`src/rtl/timer_counter.sv`:
```
// Bus-mapped down-counter with one-shot and auto-reload modes.
// Raises an interrupt flag when the count reaches zero.
module timer_counter (
    input  logic        clk,
    input  logic        reset,
    input  logic [29:0] Addr,
    input  logic        WE,
    input  logic [31:0] Din,
    output logic [31:0] Dout,
    output logic        IRQ
);

    typedef enum logic [1:0] {
        IDLE = 2'b00,
        LOAD = 2'b01,
        CNT  = 2'b10,
        INT  = 2'b11
    } state_t;

    state_t      state_reg;
    logic [3:0]  ctrl_reg;
    logic [31:0] preset_reg;
    logic [31:0] count_reg;
    logic        flag_reg;

    logic        en;
    logic        auto_reload;
    logic [1:0]  reg_sel;
    logic        ctrl_wr;
    logic        preset_wr;
    logic        unused_addr;

    // Addr carries byte-address bits [31:2]; its two LSBs are byte-address bits [3:2].
    assign reg_sel     = Addr[1:0];
    assign unused_addr = ^Addr[29:2];

    assign en          = ctrl_reg[0];
    assign auto_reload = (ctrl_reg[2:1] == 2'b01);
    assign ctrl_wr     = WE && (reg_sel == 2'b00);
    assign preset_wr   = WE && (reg_sel == 2'b01);

    always_ff @(posedge clk or negedge reset) begin
        if (!reset) begin
            state_reg  <= IDLE;
            ctrl_reg   <= 4'h0;
            preset_reg <= 32'h0;
            count_reg  <= 32'h0;
            flag_reg   <= 1'b0;
        end else begin
            case (state_reg)
                IDLE: begin
                    if (en)
                        state_reg <= LOAD;
                end
                LOAD: begin
                    // A disable arriving here abandons the reload so COUNT keeps its value.
                    if (!en) begin
                        state_reg <= IDLE;
                    end else begin
                        count_reg <= preset_reg;
                        state_reg <= CNT;
                    end
                end
                CNT: begin
                    if (!en) begin
                        state_reg <= IDLE;
                    end else if (count_reg > 32'd1) begin
                        count_reg <= count_reg - 32'd1;
                    end else begin
                        count_reg <= 32'h0;
                        flag_reg  <= 1'b1;
                        state_reg <= INT;
                    end
                end
                INT: begin
                    if (auto_reload) begin
                        // Reload straight away so the pulse period is max(PRESET,1)+2 cycles.
                        flag_reg  <= 1'b0;
                        state_reg <= en ? LOAD : IDLE;
                    end else begin
                        ctrl_reg[0] <= 1'b0;
                        state_reg   <= IDLE;
                    end
                end
                default: state_reg <= IDLE;
            endcase

            if (preset_wr)
                preset_reg <= Din;

            // Placed after the FSM so a bus write overrides the hardware EN clear.
            if (ctrl_wr) begin
                ctrl_reg <= Din[3:0];
                if (!auto_reload)
                    flag_reg <= 1'b0;
            end
        end
    end

    always_comb begin
        Dout = 32'h0;
        case (reg_sel)
            2'b00:   Dout = {28'h0, ctrl_reg};
            2'b01:   Dout = preset_reg;
            2'b10:   Dout = count_reg;
            default: Dout = 32'h0;
        endcase
    end

    assign IRQ = ctrl_reg[3] & flag_reg;

endmodule

```
`config.mk`:
```
export PLATFORM = asap7
export DESIGN_NAME = timer_counter
export DESIGN_NICKNAME = d
export VERILOG_FILES = /design/src/rtl/timer_counter.sv
export SDC_FILE = /design/constraint.sdc
export NUM_CORES = 1
export LEC_CHECK = 0
export BUFFER_PORTS_ARGS = -buffer_cell BUFx2_ASAP7_75t_R
export CAP_MARGIN = 10
export CELL_PAD_IN_SITES_DETAIL_PLACEMENT = 1
export CELL_PAD_IN_SITES_GLOBAL_PLACEMENT = 1
export CORE_MARGIN = 2.5
export CORE_UTILIZATION = 49
export CORNER = TC
export DETAILED_ROUTE_END_ITERATION = 6
export PLACE_DENSITY_LB_ADDON = 0.1
export SLEW_MARGIN = 20
export SYNTH_ARGS = -nofsm -noshare
export SYNTH_HDL_FRONTEND = slang
export SYNTH_SLANG_ARGS = --single-unit
export TNS_END_PERCENT = 5
```
`constraint.sdc`:
```
# times in ps, capacitances in fF
create_clock -name clk -period 870 [get_ports clk]
set_clock_uncertainty 5 [all_clocks]
set_input_delay 174 -clock clk [delete_from_list [all_inputs] [get_ports clk]]
set_output_delay 174 -clock clk [all_outputs]
set_load 1 [all_outputs]
```
# Yosys cells after proc, flatten, opt, wreduce, memory -nomap -nowiden
# Cells that the tools add are included.
[totals] register_bits=71 out_inout_bits=33
[op_classes] addsub=1 n_lt_le_gt_ge=1 n_eq_ne=11 n_mux=21 n_bitwise=1 reduce_logical=9
[ops] operator="32-bit 2-to-1 mux" count=3
[ops] operator="32-bit case mux with 3 select lines" count=1
[ops] operator="32-bit case mux with 2 select lines" count=1
[ops] operator="32-bit by 1-bit greater-than comparator with 1-bit output (second input constant)" count=1
[ops] operator="32-bit by 1-bit subtractor with 32-bit output (second input constant)" count=1
[ops] operator="1-bit 2-to-1 mux" count=10
[ops] operator="2-bit 2-to-1 mux" count=4
[ops] operator="2-bit case mux with 4 select lines" count=1
[ops] operator="2-bit by 1-bit equality test with 1-bit output (second input constant)" count=3
[ops] operator="2-bit equality test (second input constant)" count=3
[ops] operator="2-bit != test (second input constant)" count=3
[ops] operator="2-bit zero test" count=2
[ops] operator="2-bit AND reduction" count=2
[ops] operator="2-bit nonzero test" count=2
[ops] operator="3-bit != test (second input constant)" count=1
[ops] operator="3-bit AND reduction" count=1
[ops] operator="1-bit logical AND" count=2
[ops] operator="2-bit by 1-bit != test with 1-bit output (second input constant)" count=1
[ops] operator="1-bit case mux with 2 select lines" count=1
[ops] operator="1-bit AND" count=1

# Depth between registers and ports, before layout
# Gate-level depths: netlist of the first run.
[depth] word_depth=6 ltp_mapped=7 ltp_nobuf=6

# Worst setup path before layout of the first run
# Ideal clock, no wire load.
[synth_path] path_kind="input port to output port" from="in Addr[1]" to="out Dout[11]" t_arrival_ps=351.0 slack_ps=340.0 cell_stages=6 n_path_buf=3 cell_sequence="BUFx2 > INVx1 > NAND2x1 > BUFx2 > BUFx2 > OAI22x1"
[synth_via] elab_chain_cells=2
[synth_rtl] element="start, declared" line="6" rtl="input logic [29:0] Addr,"
[synth_rtl] element="2-bit equality test, or another cell as far along" line="102" rtl="case (reg_sel)"
[synth_rtl] element="32-bit case mux with 3 select lines *" line="102"
[synth_rtl] element="end, declared" line="9" rtl="output logic [31:0] Dout,"
# Mark *: on every way between the ends. The rest lies on a longest branch, timed or not.

# Worst setup path after layout of the first run
[layout_path] from="in Addr[0]" to="out Dout[4]"
# The elaborated chain is that of the path after synthesis.

==> results of run 1 <==
## per-layer routing
layer / vias to the layer above / share of wire, %
M7: - / 0
M6: 0 / 0
M5: 2 / 4.0
M4: 58 / 11
M3: 291 / 47
M2: 2813 / 38
M1: 1805 / -
## worst max path at each step
stage	start	depth (start not counted)	to	slack, ps
after floorplan	Addr[1]	6	Dout[11]	340
after global placement	Addr[0]	6	Dout[4]	241
after detailed placement	Addr[0]	6	Dout[4]	240
after CTS	Addr[0]	6	Dout[4]	240
after global routing	Addr[0]	6	Dout[4]	228
final	Addr[0]	6	Dout[4]	236
## kinds of logic after synthesis
logic type | count (synthesis)
compound gates | 160
simple gates | 135
buf+inv | 77
flops | 71
xor+xnor | 4
other cells | 1
## final cells by class
type / instances / area, um2
clock buffers: 16 / 1.63
fillers: 959 / 52.1
inverters: 42 / 1.84
multi-input cells: 299 / 33.2
flip-flops and latches: 71 / 26.9
well taps: 82 / 2.39
tie cells: 71 / 3.11
repair buffers: 75 / 5.55
## metrics by stage
step	area (um2)	worst slack (ps)
floorplan	68.3	340
global placement	73.0	241
detailed placement	73.0	240
CTS	74.6	240
global route	74.6	228
finish	74.6	236
## where the power goes
| group | internal [mW] | switching (mW) |
|---|---|---|
| combinational | 0.0800 | 0.0822 |
| clock | 0.0318 | 0.0324 |
| sequential | 0.123 | 0.0533 |
| total | 0.235 | 0.168 |
## critical path, cell delays in order
cell     delay (ps)
BUFx2            25
INVx1            28
NAND2x1          92
BUFx3            68
OAI22x1          19
BUFx2            29
## layout by cell type, fill, tap and decap left out, types with 2 or more instances in the layout
master / instances
AND4x2: 7
AO32x1: 10
OA22x2: 7
AND3x2: 3
AO221x1: 3
TIEHIx1: 71
AO222x2: 2
NOR2x1: 36
OA21x2: 15
AO22x1: 2
BUFx3: 6
BUFx8: 2
OAI22x1: 48
AND5x2: 2
AND2x2: 16
OA211x2: 2
NAND2x1: 15
DFFASRHQNx1: 71
BUFx2: 74
OAI21x1: 9
AND5x1: 5
AO21x1: 48
AO22x2: 4
AOI22x1: 4
AND3x1: 23
AND4x1: 12
NAND3x1: 4
INVx1: 42
OR3x1: 9
BUFx4: 9
AOI21x1: 2
XNOR2x2: 3
==> flow_summary.yaml, run 1 <==
clocking:
  tritoncts: "built"
  postCtsSetupBuffers: 0
  holdBufCountCts: 0
  root_buffer: "BUFx4"
  cts.sinks: 71
  cts_htree_levels: 3
  cts_resized: 0
  clk_path_buf_depth: 2
  clk_pin_slew_worst_paths_ps: 23
  numCtsBuffers: 9
  clk_latency_ps: 64
worst_setup_path:
  crit_required_ps: 691
  r2r_slack_ps: 333
  cp-start-kind: "input pin"
  crit_path_end_kind: "output pin"
  reg2reg_depth: 6
  worstSetupPathType: "input pin to output pin"
  critical_path_arrival_ps: 455
  r2r_start: "state_reg[0]$_DFFE_PN0P_"
  critPathMaxFanout: 17
  reg2reg_to: "count_reg[6]$_DFFE_PN0P_"
routing:
  wl_m2_um: 616
  routedWlPerCell_um: 2.46
  drt-pass1-iter-count: 4
  ant_nets: 0
  m4RoutedLength_um: 171
  finalWirelength_um: 1620
  drt_iter0_drc: 144
  via_per_inst: 7.57
  drc: 0
  dr_wl_m3_um: 764
  vias: 4969
sta:
  clock.fmax_mhz: 1580
  rsz0062_at_grt: "no"
  finalMaxSlewViolations: 0
  hold_viol: 0
  fin_crit_sh_pct: 72.8
  fin_setup_tns_ps: 0
  setup_viol: 0
  relSlewSlack_pct: 27.7
  tightest_slew_ps: 231
  whs_ps: 61.0
  fin_crit_ps: 634
finish:
  nets: 634
  antenna_cells: 0
  final_layout_size_suffix_gt1_share_pct: 27.5
  synthToLayoutAreaGrowth_pct: 14.4
  post_layout_nonfiller_instances: 656
  fin_util_pct: 58.9
worst_hold_path:
  min_path_cells: 1
  hp-class: "flop to flop"
  hp-start: "ctrl_reg[2]$_DFFE_PN0P_"
  hold_end: "ctrl_reg[2]$_DFFE_PN0P_"
grt:
  grt.busiest_layer: "M2"
  grt_use_m2_pct: 15.7
  grt.m3_usage_pct: 13.4
  grt_pass1_vias: 4677
  grt.overflow.total: 0
  grt_max_degree: 72
  grt_use_m4_pct: 2.94
  grt_usage_pct: 7.06
  grt_pass1_wl_um: 2520
yosys:
  yosysWarningCount: 1
  synth_ff_type: "DFFASRHQNx1"
  synth_seq_cells: 71
  synth-compound-area-share_pct: 29.8
  yosysSeqAreaShare_pct: 41.3
  async_reset_ff_share_pct: 100
  synthSimpleGateAreaFrac_pct: 20.1
  yosysTopAreaCell: "DFFASRHQNx1"
  synth.distinct_cells: 41
  synthTopCellsByCount: "DFFASRHQNx1, AO21x1, OAI22x1"
  synth_area_um2: 65.2
  synth-adder-area-share_pct: 0
  synth_xor_area_share_pct: 0.983
  synthCells: 448
  synth_area_per_cell_um2: 0.146
  yosysMostFrequentCell: "DFFASRHQNx1"
  synth_top_area_share_pct: 41.3
  synth_comb_area_leader: "compound AO/OA/AOI/OAI gates"
  ys_top_cells_by_area: "DFFASRHQNx1, OAI22x1, AO21x1"
power:
  p_leak_nw: 47.2
  finalPower_mw: 0.403
  ir_drop_v: 0.00159
  p_per_area_nw_per_um2: 5400
status:
  outcome: "finished, final reports clean"
floorplanning:
  coreArea_um2: 127
  die-area_um2: 274
  io_pins: 98
  rows: 41
  die_w_um: 16.5
  start_util_pct: 51.5
  die_h_um: 16.5
placement:
  dp_hpwl_um: 1170
  place_congestion: 0.575
  dp.cells: 640
  numPortBuffers: 69
flow_run:
  drv_cap: 0
Power figures use the tool's default switching activity.
==> run 2: changes to the inputs <==
--- a/config.mk
+++ b/config.mk
@@ -10,7 +10,7 @@
 export CELL_PAD_IN_SITES_DETAIL_PLACEMENT = 1
 export CELL_PAD_IN_SITES_GLOBAL_PLACEMENT = 1
 export CORE_MARGIN = 2.5
-export CORE_UTILIZATION = 49
+export CORE_UTILIZATION = 41
 export CORNER = TC
 export DETAILED_ROUTE_END_ITERATION = 6
 export PLACE_DENSITY_LB_ADDON = 0.1
==> constraint.sdc (replaced) <==
# times in ps, capacitances in fF
create_clock -name clk -period 520 [get_ports clk]
set_clock_uncertainty 5 [all_clocks]
set_input_delay 104 -clock clk [delete_from_list [all_inputs] [get_ports clk]]
set_output_delay 104 -clock clk [all_outputs]
set_load 1 [all_outputs]
==> flow_summary.yaml, run 2 (synthesized netlist as in run 1, its figures left out) <==
status:
  outcome: "finished, final reports clean"
sta:
  rsz0062_at_grt: "no"
  hold_viol: 0
  clock.fmax_mhz: 2410
  finalMaxSlewViolations: 0
  tightest_slew_ps: 240
  fin_crit_sh_pct: 79.8
  fin_setup_tns_ps: 0
  relSlewSlack_pct: 24.9
  setup_viol: 0
  fin_crit_ps: 415
routing:
  vias: 4965
  finalWirelength_um: 1680
  drt-pass1-iter-count: 3
  wl_m2_um: 662
  drt_iter0_drc: 107
  routedWlPerCell_um: 2.53
  via_per_inst: 7.45
  ant_nets: 0
  m4RoutedLength_um: 150
  drc: 0
  dr_wl_m3_um: 801
worst_setup_path:
  worstSetupPathType: "input pin to output pin"
  critPathMaxFanout: 32
  critical_path_arrival_ps: 306
  cpLargestDelayFamily: "buffers and inverters"
  crit_required_ps: 411
  path_buf_inv: 4
  crit_chain: "BUFx2 -> INVx1 -> NAND2x1 -> BUFx3 -> OAI22x1 -> BUFx2"
  cp-start-kind: "input pin"
  crit_top_cell: "BUFx2"
  critPathMaxStageDelay_ps: 66
  crit_path_end_kind: "output pin"
  worst_path_max_delay_cell: "BUFx3"
clocking:
  cts_resized: 0
  root_buffer: "BUFx4"
  clk_path_buf_depth: 2
  cts.sinks: 71
  holdBufCountCts: 0
  clk_latency_ps: 65
  numCtsBuffers: 9
  postCtsSetupBuffers: 0
  tritoncts: "built"
  clk_pin_slew_worst_paths_ps: 24
  cts_htree_levels: 3
finish:
  post_layout_nonfiller_instances: 666
  nets: 636
  final_cell_mix: "BUFx2, DFFASRHQNx1, TIEHIx1"
  final_layout_size_suffix_gt1_share_pct: 27.8
  synthToLayoutAreaGrowth_pct: 15.3
  antenna_cells: 0
  postLayoutCellArea_um2: 75.2
power:
  p_leak_nw: 47.9
  ir_drop_v: 0.00193
  finalPower_mw: 0.683
  p_per_area_nw_per_um2: 9090
placement:
  placed_cell_area_um2: 73.5
  numPortBuffers: 69
  dp_hpwl_um: 1210
  place_congestion: 0.539
  dp.cells: 650
grt:
  grt_pass1_wl_um: 2550
  grt_pass1_vias: 4691
  grt.overflow.total: 0
  grt_usage_pct: 6.56
  grt_max_degree: 72
floorplanning:
  io_pins: 98
  start_util_pct: 42.9
  rows: 45
  coreArea_um2: 152
  die_w_um: 17.6
  die_h_um: 17.6
  die-area_um2: 310
flow_run:
  drv_cap: 0
worst_hold_path:
  hp-class: "input pin to flop"
[run 2: cell count changes in the layout (fill, tap and decap cells not counted), sizes merged]
cell  before  now
INV       42   44
[run 2: path summary, 6_finish.rpt]
path / start / endpoint / slack (ps) / depth (start not counted)
worst max-delay path: Addr[0] / Dout[19] / 105 / 6
worst min-delay path: Din[13] / preset_reg[13]$_DFFE_PN0P_ / 52 / 2
worst max register to register: state_reg[0]$_DFFE_PN0P_ / count_reg[30]$_DFFE_PN0P_ / 134 / 6
worst min register to register: ctrl_reg[2]$_DFFE_PN0P_ / ctrl_reg[2]$_DFFE_PN0P_ / 63 / 1
max in group asynchronous: reset / count_reg[16]$_DFFE_PN0P_ / 368 / 2
min in group asynchronous: reset / ctrl_reg[3]$_DFFE_PN0P_ / 82 / 2
[run 2: cell type report]
type	count	area [um2]
Inverter	42	1.84
Fill cell	1040	77.0
Sequential cell	71	26.9
Clock inverter	2	0.146
Tap cell	90	2.62
Tie cell	71	3.11
Timing Repair Buffer	77	5.79
Clock buffer	14	1.62
Multi-Input combinational cell	299	33.2
[run 2: worst reg2reg max path, delay by kind of cell (launching register included)]
| kind | cells | stage delay (ps) |
|---|---|---|
| simple gates | 3 | 85 |
| flops | 1 | 93 |
| buf+inv | 2 | 128 |
| xor+xnor | 1 | 58 |
[run 2: report_power, final]
part / switching [mW] / internal (mW) / leakage, nW
Clock: 0.0582 / 0.0571 / 2.15
Combinational: 0.138 / 0.134 / 33.8
Sequential: 0.0897 / 0.206 / 12.0
[run 2: routing by layer]
layer	global-route usage [%]	share of wire [%]	vias up
M1	-	-	1809
M2	14.4	39	2857
M3	12.8	48	247
M4	2.32	8.9	52
M5	2.35	4.2	0
M6	0	0	0
M7	0	0	-
[run 2: metrics by stage]
step	setup slack (ps)	hold slack, ps	utilization, %
3_3_place_gp	109	63.6	48.3
3_5_place_dp	109	63.9	48.3
2_1_floorplan	130	56.6	-
6_report	105	51.7	49.4
5_1_grt	94.0	46.6	49.4
4_1_cts	108	49.5	49.4
==> run 3: changes to the inputs <==
--- a/config.mk
+++ b/config.mk
@@ -10,7 +10,7 @@
 export CELL_PAD_IN_SITES_DETAIL_PLACEMENT = 1
 export CELL_PAD_IN_SITES_GLOBAL_PLACEMENT = 1
 export CORE_MARGIN = 2.5
-export CORE_UTILIZATION = 41
+export CORE_UTILIZATION = 45
 export CORNER = TC
 export DETAILED_ROUTE_END_ITERATION = 6
 export PLACE_DENSITY_LB_ADDON = 0.1
==> constraint.sdc (replaced) <==
# times in ps, capacitances in fF
create_clock -name clk -period 410 [get_ports clk]
set_clock_uncertainty 5 [all_clocks]
set_input_delay 82 -clock clk [delete_from_list [all_inputs] [get_ports clk]]
set_output_delay 82 -clock clk [all_outputs]
set_load 1 [all_outputs]
==> flow_summary.yaml, run 3 (synthesized netlist as in run 1, its figures left out) <==
status:
  outcome: "finished, final reports clean"
worst_setup_path:
  critPathMaxFanout: 15
  r2r_slack_ps: 64
  worstSetupPathType: "input pin to output pin"
  crit_required_ps: 323
  crit_path_end_kind: "output pin"
  reg2reg_to: "count_reg[22]$_DFFE_PN0P_"
  critical_path_arrival_ps: 260
  cp-start-kind: "input pin"
  reg2reg_depth: 5
  r2r_start: "count_reg[12]$_DFFE_PN0P_"
sta:
  hold_viol: 0
  rsz0062_at_grt: "no"
  fin_setup_tns_ps: 0
  clock.fmax_mhz: 2880
  whs_ps: 30.6
  setup_viol: 0
  setup_ws_ps: 63.0
  finalMaxSlewViolations: 0
  tightest_slew_ps: 149
  fin_crit_ps: 347
  relSlewSlack_pct: 53.5
  fin_crit_sh_pct: 84.6
power:
  comb_power_share_pct: 42.0
  swShare_pct: 41.9
  seq_power_share_pct: 41.9
  p_clk_share_pct: 16.1
  p_per_area_nw_per_um2: 11500
  ir_drop_v: 0.00325
  p_leak_nw: 48.5
  finalPower_mw: 0.869
  power.switching_mw: 0.364
  internal-power_mw: 0.505
grt:
  grt_pass1_vias: 4749
  grt_pass1_wl_um: 2570
  grt_max_degree: 45
  grt_usage_pct: 7.02
  grt.overflow.total: 0
finish:
  antenna_cells: 0
  synthToLayoutAreaGrowth_pct: 15.8
  final_layout_size_suffix_gt1_share_pct: 28.5
  mostFrequentLayoutCell: "BUFx2"
  nets: 642
  fin_util_pct: 54.3
  final_cell_mix: "BUFx2, DFFASRHQNx1, TIEHIx1"
routing:
  finalWirelength_um: 1680
  routedWlPerCell_um: 2.51
  via_per_inst: 7.47
  wl_m2_um: 619
  drt_iter0_drc: 152
  m4RoutedLength_um: 174
  drt-pass1-iter-count: 4
  ant_nets: 0
  vias: 4993
  drc: 0
  dr_wl_m3_um: 825
floorplanning:
  start_util_pct: 46.9
  die_w_um: 17.0
  io_pins: 98
  die_h_um: 17.0
  rows: 43
  coreArea_um2: 139
  die-area_um2: 290
worst_hold_path:
  hp-start: "Din[9]"
  hp-class: "input pin to flop"
  hold_end: "preset_reg[9]$_DFFE_PN0P_"
  min_path_cells: 2
clocking:
  postCtsSetupBuffers: 0
  numCtsBuffers: 9
  tritoncts: "built"
  cts_resized: 0
  clk_path_buf_depth: 2
  cts.sinks: 71
  clk_pin_slew_worst_paths_ps: 23
  holdBufCountCts: 0
  clk_latency_ps: 64
  cts_htree_levels: 3
  root_buffer: "BUFx4"
placement:
  numPortBuffers: 69
  dp_hpwl_um: 1250
  place_worst_setup_slack_ps: 66.9
  place_congestion: 0.560
flow_run:
  drv_cap: 0
==> run 3: worst max-delay path, cell delays in order <==
cell	delay (ps)
BUFx2	29
INVx1	23
NAND2x1	22
BUFx3	43
OAI22x1	22
BUFx2	25
==> run 3: metrics by stage <==
stage / instance area, um2 / instances
after floorplan: 68.3 / 518
after global placement: 73.9 / 652
after detailed placement: 73.9 / 652
after CTS: 75.5 / 668
after global routing: 75.5 / 668
final: 75.5 / 668
==> run 3: power by group through the flow <==
stage	clock network (mW)	registers [mW]	logic, mW
floorplan	0	0.341	0.334
global placement	0	0.367	0.358
detailed placement	0	0.369	0.365
CTS	0.142	0.364	0.366
global route	0.148	0.370	0.384
finish	0.140	0.364	0.365
==> run 3: how the worst max path moves through the flow <==
stage | startpoint | end | cells past startpoint
after floorplan | Addr[1] | Dout[11] | 6
after global placement | Addr[0] | Dout[13] | 6
after detailed placement | Addr[0] | Dout[20] | 6
after CTS | Addr[0] | Dout[20] | 6
final | Addr[1] | Dout[14] | 6
after global routing | Addr[0] | Dout[14] | 6
==> run 3: area by class of cell <==
type,count,area (um2)
clock buffers,14,1.52
clock inverters,2,0.160
fillers,1016,63.6
inverters,42,1.84
multi-input cells,299,33.2
flip-flops and latches,71,26.9
well taps,86,2.51
tie cells,71,3.11
repair buffers,83,6.31
==> run 3: layer usage <==
metal,share of wire [%],GRT usage (%),vias up
M5,3.3,2.14,0
M1,-,-,1821
M4,10,2.52,50
M6,0,0,0
M2,37,15.2,2835
M7,0,0,-
M3,49,14.2,287
